===== src/rtl/icache_responder_pkg.sv =====
// Shared constants for the instruction-cache responder: FSM encoding and block geometry.
package icache_responder_pkg;
    localparam logic [0:0] ST_IDLE = 1'b0;
    localparam logic [0:0] ST_FILL = 1'b1;

    localparam int BLOCK_WORDS = 8;
    localparam int WORD_BYTES  = 2;
    localparam int OFF_W       = 3;
    // One extra bit so the counters can express "all BLOCK_WORDS done".
    localparam int CNT_W       = OFF_W + 1;
endpackage


===== src/rtl/icache_line_array.sv =====
// Tag/valid/data storage for a direct-mapped cache: asynchronous read, synchronous write,
// valids cleared asynchronously on reset.
module icache_line_array
    import icache_responder_pkg::*;
#(
    parameter int LINES = 8,
    parameter int IDX_W = 3,
    parameter int TAG_W = 9
) (
    input  logic             clk,
    input  logic             rst,
    input  logic [IDX_W-1:0] i_rd_idx,
    input  logic [OFF_W-1:0] i_rd_off,
    output logic [15:0]      o_rd_word,
    output logic [TAG_W-1:0] o_rd_tag,
    output logic             o_rd_valid,
    input  logic [IDX_W-1:0] i_wr_idx,
    input  logic             i_word_we,
    input  logic [OFF_W-1:0] i_wr_off,
    input  logic [15:0]      i_wr_word,
    input  logic             i_tag_we,
    input  logic [TAG_W-1:0] i_wr_tag,
    input  logic             i_inv
);
    logic [15:0]      r_data [LINES][BLOCK_WORDS];
    logic [TAG_W-1:0] r_tag  [LINES];
    logic [LINES-1:0] r_valid;

    always_ff @(posedge clk) begin
        if (i_word_we) r_data[i_wr_idx][i_wr_off] <= i_wr_word;
        if (i_tag_we)  r_tag[i_wr_idx] <= i_wr_tag;
    end

    always_ff @(posedge clk or posedge rst) begin
        if (rst)
            r_valid <= '0;
        else if (i_inv)
            r_valid[i_wr_idx] <= 1'b0;
        else if (i_tag_we)
            r_valid[i_wr_idx] <= 1'b1;
    end

    assign o_rd_word  = r_data[i_rd_idx][i_rd_off];
    assign o_rd_tag   = r_tag[i_rd_idx];
    assign o_rd_valid = r_valid[i_rd_idx];
endmodule


===== src/rtl/icache_responder.sv =====
// Direct-mapped instruction cache for the fetch stage: zero-latency hits, stalling
// 8-word block fills from a pipelined backing memory on a miss.
module icache_responder
    import icache_responder_pkg::*;
#(
    parameter int LINES       = 8,
    parameter int BLOCK_WORDS = icache_responder_pkg::BLOCK_WORDS
) (
    input  logic        clk,
    input  logic        rst,
    input  logic [15:0] if_addr,
    input  logic        if_rd_en,
    output logic [15:0] if_data,
    output logic        if_stall,
    output logic [15:0] mem_addr,
    output logic        mem_rd_en,
    input  logic [15:0] mem_data,
    input  logic        mem_valid
);
    localparam int IDX_W = $clog2(LINES);
    localparam int TAG_W = 16 - 4 - IDX_W;
    localparam logic [CNT_W-1:0] BW_CNT = CNT_W'(BLOCK_WORDS);

    logic [0:0]       r_state;
    logic [15:0]      r_base;
    logic [IDX_W-1:0] r_idx;
    logic [CNT_W-1:0] r_iss;
    logic [CNT_W-1:0] r_rcv;

    logic [OFF_W-1:0] w_off;
    logic [IDX_W-1:0] w_idx;
    logic [TAG_W-1:0] w_tag;
    logic [15:0]      w_word;
    logic [TAG_W-1:0] w_rd_tag;
    logic             w_rd_valid;
    logic             w_idle, w_hit, w_miss, w_issue, w_recv, w_last;

    assign w_off  = if_addr[3:1];
    assign w_idx  = if_addr[4 +: IDX_W];
    assign w_tag  = if_addr[15 -: TAG_W];
    assign w_idle = (r_state == ST_IDLE);

    assign w_hit   = w_idle && if_rd_en && w_rd_valid && (w_rd_tag == w_tag);
    assign w_miss  = w_idle && if_rd_en && !(w_rd_valid && (w_rd_tag == w_tag));
    assign w_issue = !w_idle && (r_iss < BW_CNT);
    assign w_recv  = !w_idle && mem_valid;
    assign w_last  = w_recv && (r_rcv == BW_CNT - 1'b1);

    assign if_stall  = !w_idle || (if_rd_en && !w_hit);
    assign if_data   = w_hit ? w_word : 16'h0000;
    assign mem_rd_en = w_issue;
    assign mem_addr  = w_issue ? (r_base + 16'({r_iss[OFF_W-1:0], 1'b0})) : 16'h0000;

    // The miss cycle invalidates the looked-up line; during FILL writes target the latched line.
    icache_line_array #(
        .LINES (LINES),
        .IDX_W (IDX_W),
        .TAG_W (TAG_W)
    ) u_lines (
        .clk        (clk),
        .rst        (rst),
        .i_rd_idx   (w_idx),
        .i_rd_off   (w_off),
        .o_rd_word  (w_word),
        .o_rd_tag   (w_rd_tag),
        .o_rd_valid (w_rd_valid),
        .i_wr_idx   (w_idle ? w_idx : r_idx),
        .i_word_we  (w_recv),
        .i_wr_off   (r_rcv[OFF_W-1:0]),
        .i_wr_word  (mem_data),
        .i_tag_we   (w_last),
        .i_wr_tag   (r_base[15 -: TAG_W]),
        .i_inv      (w_miss)
    );

    always_ff @(posedge clk or posedge rst) begin
        if (rst) begin
            r_state <= ST_IDLE;
            r_base  <= '0;
            r_idx   <= '0;
            r_iss   <= '0;
            r_rcv   <= '0;
        end else if (w_idle) begin
            if (w_miss) begin
                r_state <= ST_FILL;
                r_base  <= {if_addr[15:4], 4'h0};
                r_idx   <= w_idx;
                r_iss   <= '0;
                r_rcv   <= '0;
            end
        end else begin
            if (w_issue) r_iss <= r_iss + 1'b1;
            if (w_recv)  r_rcv <= r_rcv + 1'b1;
            if (w_last) begin
                r_state <= ST_IDLE;
                r_iss   <= '0;
                r_rcv   <= '0;
            end
        end
    end
endmodule


===== config.mk =====
export PLATFORM = asap7
export DESIGN_NAME = icache_responder
export DESIGN_NICKNAME = d
export VERILOG_FILES = /design/src/rtl/icache_responder_pkg.sv /design/src/rtl/icache_line_array.sv /design/src/rtl/icache_responder.sv
export SDC_FILE = /design/constraint.sdc
export NUM_CORES = 1
export LEC_CHECK = 0
export BUFFER_PORTS_ARGS = -buffer_cell BUFx2_ASAP7_75t_R
export CAP_MARGIN = 25
export CORE_MARGIN = 1
export CORE_UTILIZATION = 50
export CORNER = TC
export CTS_CLUSTER_DIAMETER = 15
export DETAILED_ROUTE_END_ITERATION = 7
export GPL_TIMING_DRIVEN = 0
export PLACE_DENSITY = 0.78
export SETUP_SLACK_MARGIN = 50.0
export SYNTH_ARGS = -nofsm -noshare
export SYNTH_HDL_FRONTEND = slang
export SYNTH_SLANG_ARGS = --single-unit

===== constraint.sdc =====
# times in ps, capacitances in fF
create_clock -name clk -period 470 [get_ports clk]
set_clock_uncertainty 10 [all_clocks]
set_input_delay 47 -clock clk [delete_from_list [all_inputs] [get_ports clk]]
set_output_delay 47 -clock clk [all_outputs]
set_load 5 [all_outputs]

==> results of run 1 <==
[repair_timing]
action                                  in CTS  in global routing
setup buffers                               16                 11
pin swaps                                   22                 25
endpoints found under the setup margin     189                202
gates resized for setup                     71                 10
hold endpoints to repair                   111                  0
cloned                                       1                  0
hold buffers                                82                  0
[cell families (layout without fill, tap and decap cells)]
kind of cell    after synthesis  after routing  share of synthesized area
buf+inv                     789           1056                    0.06794
compound gates             2215           2215                     0.2782
xor+xnor                      3              3                  0.0006302
other cells                   2             30                  0.0001146
flops                      1125           1125                     0.4330
simple gates               1913           1913                     0.2201
[sequential cells by signal, indices dropped and copies added, names as in the netlist]
register and count:
r_state 1, u_lines.r_data 1024, r_base 10, u_lines.r_tag 72, r_idx 2, r_rcv 4
u_lines.r_valid 8, r_iss 4
[layout by cell type, fill, tap and decap left out, types with 106 or more instances in the layout]
cell type | Yosys | routed
AND2x2 | 335 | 332
AO21x1 | 1570 | 1570
BUFx2 | 571 | 659
DFFHQNx1 | 1096 | 1096
INVx1 | 206 | 205
NAND2x1 | 229 | 225
NOR2x1 | 1037 | 1037
OA211x2 | 422 | 422
OA21x2 | 106 | 106
OR2x2 | 178 | 178
[worst paths after layout]
| path | slack [ps] | start | cells past startpoint | to |
|---|---|---|---|---|
| min | 6 | if_addr[13] | 5 | r_base[13] |
| min in group asynchronous | 20 | rst | 4 | r_base[10] |
| max reg2reg | 51 | u_lines.r_tag[6][6] | 9 | u_lines.r_valid[1] |
| min reg2reg | 50 | u_lines.r_valid[2] | 1 | u_lines.r_valid[2] |
| max in group asynchronous | 378 | rst | 4 | u_lines.r_valid[3] |
| max | -90 | if_addr[4] | 13 | if_data[5] |
[layout make-up]
| class | count | area (um2) |
|---|---|---|
| fillers | 7487 | 702.8 |
| multi-input cells | 4131 | 381.7 |
| flip-flops and latches | 1125 | 330.6 |
| plain buffers | 581 | 43.55 |
| clock buffers | 96 | 24.33 |
| repair buffers | 160 | 13.01 |
| well taps | 361 | 10.53 |
| inverters | 208 | 9.156 |
| tie cells | 30 | 1.312 |
| clock inverters | 11 | 0.9769 |
[per-layer routing]
layer,track usage,share of wire,up-vias
M1,-,-,20690
M2,0.3872,0.26,33070
M3,0.3735,0.44,7534
M4,0.1218,0.21,1323
M5,0.09386,0.078,191
M6,0.008735,0.0099,30
M7,0.005412,0.0036,-
[report_power, final]
group / switching, W / total, W / internal [W]
clock: 0.00103 / 0.00212 / 0.00109
combinational: 0.00188 / 0.00421 / 0.00233
sequential: 0.000917 / 0.00604 / 0.00512
total: 0.00383 / 0.0124 / 0.00854
[tightest hold or removal path, cell delays in order]
cell	delay, ps
BUFx2	15
BUFx2	18
BUFx2	22
BUFx2	21
OA21x2	23
[metrics by stage]
stage | power (W) | utilization
floorplan | 0.009461 | -
global placement | 0.01012 | 0.5133
finish | 0.01237 | 0.5370
global route | 0.01254 | 0.5370
CTS | 0.01221 | 0.5362
detailed placement | 0.01018 | 0.5133
==> impl_metrics.tcl, run 1 <==
set metrics [dict create \
    fp.dieH_um 41.08 \
    finalWirelength_um 29390 \
    dieArea_um2 1687 \
    postRouteAntennaNets 0 \
    crit_path_max_fanout 10 \
    fin_crit_sh 1.191 \
    via_count 62850 \
    grt_pass1_wl_um 38280 \
    globalplace.congestion 0.8152 \
    vias_per_cell 9.376 \
    dp.cells 6486 \
    dr.pass1.iters 5 \
    synthArstFlopShare 0.02578 \
    io_buffer_count 50 \
    violations "negative setup slack" \
    synth_top_area_cell "DFFHQNx1" \
    p_leak_nw 708.1 \
    wl_m3_um 12840 \
    synth.distinct_cells 41 \
    ys_ff_latch 1125 \
    dp_hpwl_um 20870 \
    outcome "finished, violations left" \
    syn_avg_cell_area_um2 0.1263 \
    crit_buf_inv 7 \
    pre_cts_ws_ps -101.3 \
    clock_latency_ps 118 \
    first_global_vias 51340 \
    yosys_warnings 1 \
    tightest_slew_ps 262.5 \
    nNetsFinal 6331 \
    netlist_top_cells_area "DFFHQNx1 42%, AO21x1 18%, NOR2x1 12%, OA211x2 6.4%, BUFx2 5.5%" \
    synth_area_um2 763.5 \
    hold_viol_final 0 \
    clockRootBuffer "BUFx8" \
    max_slew_margin 0.1796 \
    yosysSeqAreaShare 0.4330 \
    htreeDepth 2 \
    finalCriticalPeriod_ps 559.8 \
    slowest_delay_ps 57 \
    num_rows 144 \
    path_clk_slew_ps 18 \
    finalInstanceArea_um2 815.2 \
    syn2layout_area_growth_pct 6.764 \
    remaining_drc_errors 0 \
    core_um2 1518 \
    rsz0062_at_grt "yes" \
    synth_cells 6047 \
    placed_cell_area_um2 779.2 \
    wl_m2_um 7763 \
    drv_cap 0 \
    path_class "input port to primary output" \
    setup_tns_ps -1302 \
    max_freq_mhz 1786 \
    initial_core_util 0.5030 \
    ios 70 \
    grt_max_degree 30 \
    crit_chain "BUFx6f > BUFx3 > BUFx2 > BUFx3 > BUFx2 > BUFx3 > AO21x1 > AO21x1 > OAI21x1 > AO21x1 > OA211x2 > OA21x2 > BUFx2" \
    slew_violations 0 \
    power_density_nw_per_um2 15170 \
    required_ps 413 \
    critPathTopFamily "buffers and inverters" \
    drtIter0Drc 2022 \
    irDropWorstVdd_v 0.005847 \
    cpMaxStageDelayCell "BUFx2" \
    grt_remaining_overflow 0 \
    synth_most_common_cell "AO21x1" \
    timing.hold.ws_ps 6.104 \
    fin_cells 6703 \
    m4_length_um 6083 \
    synth_top_area_share 0.4186 \
    post_drt_wl_per_cell_um 4.384 \
    cts_buffer_depth 3 \
    setup_viol 17 \
    setup_ws_ps -89.80 \
    synth_ff_type "DFFHQNx1" \
    hold_class "input port to flop" \
    worstPathArrival_ps 503 \
    synth_common_cells "1570 x AO21x1, 1096 x DFFHQNx1, 1037 x NOR2x1, 571 x BUFx2, 422 x OA211x2" \
    drive_gt1_frac 0.3016 \
    antenna_cells 0 \
    cp-end-kind "primary output" \
    die_w_um 41.08 \
    cts_tree "built" \
    cts.sinks 1125 \
    cts-buffers-inserted 58 \
    track_usage 0.1989 \
    start_kind "input port" \
]
No activity file was read; power rests on OpenSTA's default activity.
==> run 2: changes to the inputs <==
--- a/config.mk
+++ b/config.mk
@@ -7,6 +7,7 @@
 export LEC_CHECK = 0
 export BUFFER_PORTS_ARGS = -buffer_cell BUFx2_ASAP7_75t_R
 export CAP_MARGIN = 25
+export CORE_ASPECT_RATIO = 1.2
 export CORE_MARGIN = 1
 export CORE_UTILIZATION = 50
 export CORNER = TC
==> run 2 against run 1 <==
  * The run still ends with negative setup slack unresolved
  * Wire length grew 1.9%
  * Maximum frequency grew 2.0%
  * Utilization grew 0.42 points
  * Flip-flop and latch count is the same
  * Sequential share of layout area shrank 0.38 points
  * Clock power grew 18%
  * Setup slack gained 11 ps
  * Non-clock buffer count shrank 29
  * Sequential power is essentially flat
  * Critical endpoint is now if_data[0]
  * Largest power group unchanged
  * Highest routed layer unchanged
==> impl_metrics.tcl, run 2 (synthesized netlist as in run 1, its figures left out) <==
set metrics [dict create \
    outcome "finished, violations left" \
    violations "negative setup slack" \
    grt_max_degree 30 \
    path_clk_slew_ps 22 \
    grt_pass1_wl_um 39010 \
    p_int_w 0.008866 \
    cts.sinks 1125 \
    crit_chain "BUFx6f > BUFx2 > BUFx2 > BUFx2 > NAND2x1 > OA211x2 > OR3x1 > AND3x1 > OA21x2 > OR3x1 > OA211x2 > BUFx6f" \
    pwr-share-clk 0.195 \
    dr.pass1.iters 6 \
    grt_remaining_overflow 0 \
    p_leak_nw 720.9 \
    drive_gt1_frac 0.2984 \
    clockRootBuffer "BUFx16f" \
    dp.cells 6521 \
    max_freq_mhz 1822 \
    drv_cap 0 \
    fin_cells 6707 \
    top_regs "u_lines.r_data: 1024 flops, u_lines.r_tag: 72 flops, r_base: 10 flops" \
    max_slew_margin 0.1965 \
    pwr-share-comb 0.331 \
    die_w_um 37.67 \
    rsz0062_at_grt "yes" \
    via_count 62800 \
    regMostFlops "u_lines.r_data" \
    hold_class "input port to flop" \
    htreeDepth 2 \
    cp-end-kind "primary output" \
    post_drt_wl_per_cell_um 4.465 \
    first_global_vias 51600 \
    setup_ws_ps -78.99 \
    cts_tree "built" \
    slowest_delay_ps 62 \
    slew_violations 0 \
    clock_latency_ps 104 \
    mostFrequentLayoutCell "AO21x1" \
    core_um2 1520 \
    min_path_cells 5 \
    post-route-util 0.5412 \
    num_rows 158 \
    postRouteAntennaNets 0 \
    fin_total_pwr_w 0.01281 \
    fp.dieH_um 44.81 \
    power_density_nw_per_um2 15570 \
    dp_hpwl_um 21880 \
    antenna_cells 0 \
    io_buffer_count 50 \
    required_ps 413 \
    path_class "input port to primary output" \
    placed_cell_area_um2 780.2 \
    irDropWorstVdd_v 0.007597 \
    p_seq_frac 0.474 \
    cpMaxStageDelayCell "BUFx2" \
    finalWirelength_um 29950 \
    worstPathArrival_ps 492 \
    hold_viol_final 0 \
    timing.hold.ws_ps 7.563 \
    p_sw_frac 0.3081 \
    largest_register_ffs 1024 \
    cp.depth 12 \
    dieArea_um2 1688 \
    reg2reg_depth 9 \
    drtIter0Drc 1955 \
    remaining_drc_errors 0 \
    finalInstanceArea_um2 822.8 \
    finalCriticalPeriod_ps 549.0 \
    cts_buffer_depth 3 \
    mostFrequentLayoutCells "1570 x AO21x1, 1096 x DFFHQNx1, 1037 x NOR2x1" \
    cts-buffers-inserted 56 \
    vias_per_cell 9.363 \
    crit_top_cell "BUFx2" \
    track_usage 0.2033 \
    fin_crit_sh 1.168 \
    start_kind "input port" \
    syn2layout_area_growth_pct 7.764 \
    setup_viol 17 \
    crit_path_max_fanout 10 \
    initial_core_util 0.5022 \
    critPathTopFamily "buffers and inverters" \
    globalplace.congestion 0.8419 \
    nNetsFinal 6300 \
    crit_buf_inv 5 \
    ios 70 \
    tightest_slew_ps 257.1 \
    p_sw_w 0.003948 \
]
[run 2: cell count changes in the layout (fill, tap and decap cells not counted), moves of 5 or more]
| cell | change |
|---|---|
| BUFx2 | -64 |
| BUFx4f | -6 |
| BUFx16f | -49 |
| BUFx24 | +52 |
| INVx3 | +8 |
| BUFx3 | +18 |
| BUFx6f | +8 |
| BUFx8 | -5 |
[run 2: power groups by stage]
stage	logic, W	registers, W	clock network, W
after floorplan	0.00345	0.00601	0
after global placement	0.00405	0.00614	0
after detailed placement	0.00409	0.00615	0
after CTS	0.00414	0.00605	0.00246
after global routing	0.00433	0.00611	0.00254
final	0.00425	0.00607	0.00250
[run 2: metal layers]
| metal | vias up | GRT usage | wire length [um] |
|---|---|---|---|
| M6 | 36 | 0.009257 | 257 |
| M7 | - | 0.008603 | 156 |
| M1 | 20630 | - | - |
| M4 | 1533 | 0.09801 | 5497 |
| M3 | 7369 | 0.3838 | 13120 |
| M2 | 33030 | 0.3807 | 7620 |
| M5 | 193 | 0.1368 | 3290 |
[run 2: path summary, 6_finish.rpt]
kind	start	end	slack, ps
worst min-delay path	mem_valid	r_rcv[1]	8
min in group asynchronous	rst	r_rcv[1]	12
max in group asynchronous	rst	r_iss[3]	384
worst min register to register	u_lines.r_valid[2]	u_lines.r_valid[2]	49
worst max-delay path	if_addr[4]	if_data[0]	-79
worst max register to register	u_lines.r_tag[3][6]	u_lines.r_valid[7]	55
[run 2: tightest hold or removal path: stages]
cell    delay (ps)
BUFx2           15
BUFx2           21
AND3x1          18
AO21x1          16
AO32x1          19
[run 2: area by class of cell]
cell class / count / area (um2)
Fill cell: 7457 / 697.6
Multi-Input combinational cell: 4131 / 381.8
Sequential cell: 1125 / 330.6
Buffer: 581 / 44.18
Clock buffer: 79 / 29.09
Tap cell: 396 / 11.55
Timing Repair Buffer: 131 / 11.15
Inverter: 208 / 9.156
Clock inverter: 26 / 3.966
Tie cell: 30 / 1.312
[run 2: metrics by stage]
step	setup WS, ps	TNS, ps
global placement	-93.36	-1818
floorplan	50.03	0
detailed placement	-93.34	-1956
CTS	-67.60	-1062
global route	-71.46	-1111
finish	-78.99	-1115
[run 2: timing repair]
action / 4_1_cts / 5_1_grt
pin swaps: 22 / 5
gates cloned: 1 / 0
setup endpoints to repair: 388 / 463
hold buffers: 64 / 0
hold endpoints to repair: 108 / 0
gates resized for setup: 99 / 40
setup buffers: 14 / 2
==> run 3: changes to the inputs <==
==> constraint.sdc (replaced) <==
# times in ps, capacitances in fF
create_clock -name clk -period 690 [get_ports clk]
set_clock_uncertainty 10 [all_clocks]
set_input_delay 69 -clock clk [delete_from_list [all_inputs] [get_ports clk]]
set_output_delay 69 -clock clk [all_outputs]
set_load 5 [all_outputs]
==> run 3 against run 2 <==
  * The run now ends clean
  * Critical endpoint is now if_data[5]
  * Register-to-register slack better by 170 ps
  * Combinational power is 33% lower
  * Final cell count is 0.89% lower
  * Die area stayed put
==> impl_metrics.tcl, run 3 (synthesized netlist as in run 1, its figures left out) <==
set metrics [dict create \
    outcome "complete, no violations" \
    first_global_vias 51270 \
    dp.cells 6521 \
    mostFrequentLayoutCells "1570 x AO21x1, 1096 x DFFHQNx1, 1037 x NOR2x1" \
    track_usage 0.2003 \
    rsz0062_at_grt "no" \
    cp-end-kind "primary output" \
    clockRootBuffer "BUFx16f" \
    tightest_slew_ps 247.4 \
    slew_violations 0 \
    grt_remaining_overflow 0 \
    fp.dieH_um 44.81 \
    worstHoldStart "if_addr[8]" \
    ios 70 \
    hold_viol_final 0 \
    finalCriticalPeriod_ps 651.5 \
    num_rows 158 \
    nNetsFinal 6239 \
    post-cts-setup-buffer-count 0 \
    fin_crit_sh 0.9442 \
    antenna_cells 0 \
    power_density_nw_per_um2 10720 \
    cts_buffer_depth 3 \
    path_clk_slew_ps 16 \
    vias_per_cell 9.415 \
    largest_register_ffs 1024 \
    post-route-util 0.5359 \
    drive_gt1_frac 0.2900 \
    grt_max_degree 30 \
    cts-hold-fix-buffers 19 \
    postRouteAntennaNets 0 \
    dieArea_um2 1688 \
    dp_hpwl_um 21580 \
    max_slew_margin 0.2270 \
    fin_cells 6647 \
    pre_cts_ws_ps 69.39 \
    required_ps 611 \
    fin_total_pwr_w 0.008731 \
    max_freq_mhz 1535 \
    drv_cap 0 \
    remaining_drc_errors 0 \
    cts-buffers-inserted 57 \
    p_leak_nw 705.6 \
    regMostFlops "u_lines.r_data" \
    globalplace.congestion 0.7899 \
    grt_pass1_wl_um 38500 \
    setup_viol 0 \
    setup_ws_ps 38.54 \
    syn2layout_area_growth_pct 6.710 \
    post_drt_wl_per_cell_um 4.438 \
    die_w_um 37.67 \
    reg2reg_from "r_state" \
    multi_input_area_um2 381.0 \
    setup_tns_ps 0 \
    io_buffer_count 50 \
    cts-resized-gates 0 \
    initial_core_util 0.5022 \
    startpoint "if_addr[4]" \
    via_count 62580 \
    rrSetupSlack_ps 225 \
    top_regs "u_lines.r_data: 1024 flops, u_lines.r_tag: 72 flops, r_base: 10 flops" \
    fillers 7499 \
    hold_class "input port to flop" \
    htreeDepth 2 \
    drtIter0Drc 1911 \
    path_class "input port to primary output" \
    worstPathArrival_ps 572 \
    cts.sinks 1125 \
    clock_latency_ps 99 \
    cts_tree "built" \
    dr.pass1.iters 6 \
    finalWirelength_um 29500 \
    layout.area.seq_um2 330.6 \
    mostFrequentLayoutCell "AO21x1" \
    core_um2 1520 \
    crit_path_max_fanout 10 \
    irDropWorstVdd_v 0.004166 \
    start_kind "input port" \
]
## run 3: cell count changes in the layout (fill, tap and decap cells not counted), sizes merged
cell     previous run  this run
INV               228       221
BUF               791       741
CKINVDC             6         3
## run 3: per-layer routing
| layer | up-vias | GRT usage | wire length [um] |
|---|---|---|---|
| M1 | 20510 | - | - |
| M2 | 33040 | 0.3790 | 7593 |
| M3 | 7460 | 0.3841 | 13120 |
| M4 | 1377 | 0.1071 | 5679 |
| M5 | 145 | 0.1158 | 2820 |
| M6 | 42 | 0.003797 | 143 |
| M7 | - | 0.007753 | 143 |
## run 3: final timing paths
path / end / depth (start not counted)
setup / recovery: if_data[5] / 13
hold / removal: r_base[8] / 3
setup reg to reg: u_lines.r_data[4][10] / 11
hold reg to reg: u_lines.r_valid[0] / 1
max in group asynchronous: u_lines.r_valid[2] / 2
min in group asynchronous: u_lines.r_valid[1] / 2
## run 3: cell type report
| class | instances | share of cell area |
|---|---|---|
| Timing Repair Buffer | 69 | 0.006174 |
| Clock inverter | 16 | 0.002792 |
| Sequential cell | 1125 | 0.4057 |
| Tie cell | 30 | 0.001611 |
| Inverter | 208 | 0.01120 |
| Tap cell | 396 | 0.01417 |
| Clock buffer | 91 | 0.03824 |
| Multi-Input combinational cell | 4131 | 0.4676 |
| Buffer | 581 | 0.05247 |
## run 3: power by group
group / internal [W] / leakage, nW / switching [W]
combinational: 0.00157 / 404 / 0.00129
sequential: 0.00349 / 249 / 0.000640
clock: 0.00101 / 51.8 / 0.000722
## run 3: metrics by stage
| stage | hold WS (ps) | instance area (um2) |
|---|---|---|
| after floorplan | 47.64 | 764.8 |
| after global placement | 49.70 | 779.9 |
| after detailed placement | 49.61 | 779.9 |
| after CTS | 0.3480 | 814.8 |
| after global routing | 5.740 | 814.8 |
| final | 10.70 | 814.8 |
## run 3: worst max-delay path, stage by stage
cell     delay [ps]
BUFx6f           17
BUFx2            43
BUFx2            53
BUFx2            61
BUFx2            59
BUFx2            59
OA211x2          47
OR3x1            22
AOI21x1          12
OR3x1            35
AOI21x1          16
OA21x2           29
BUFx2            29
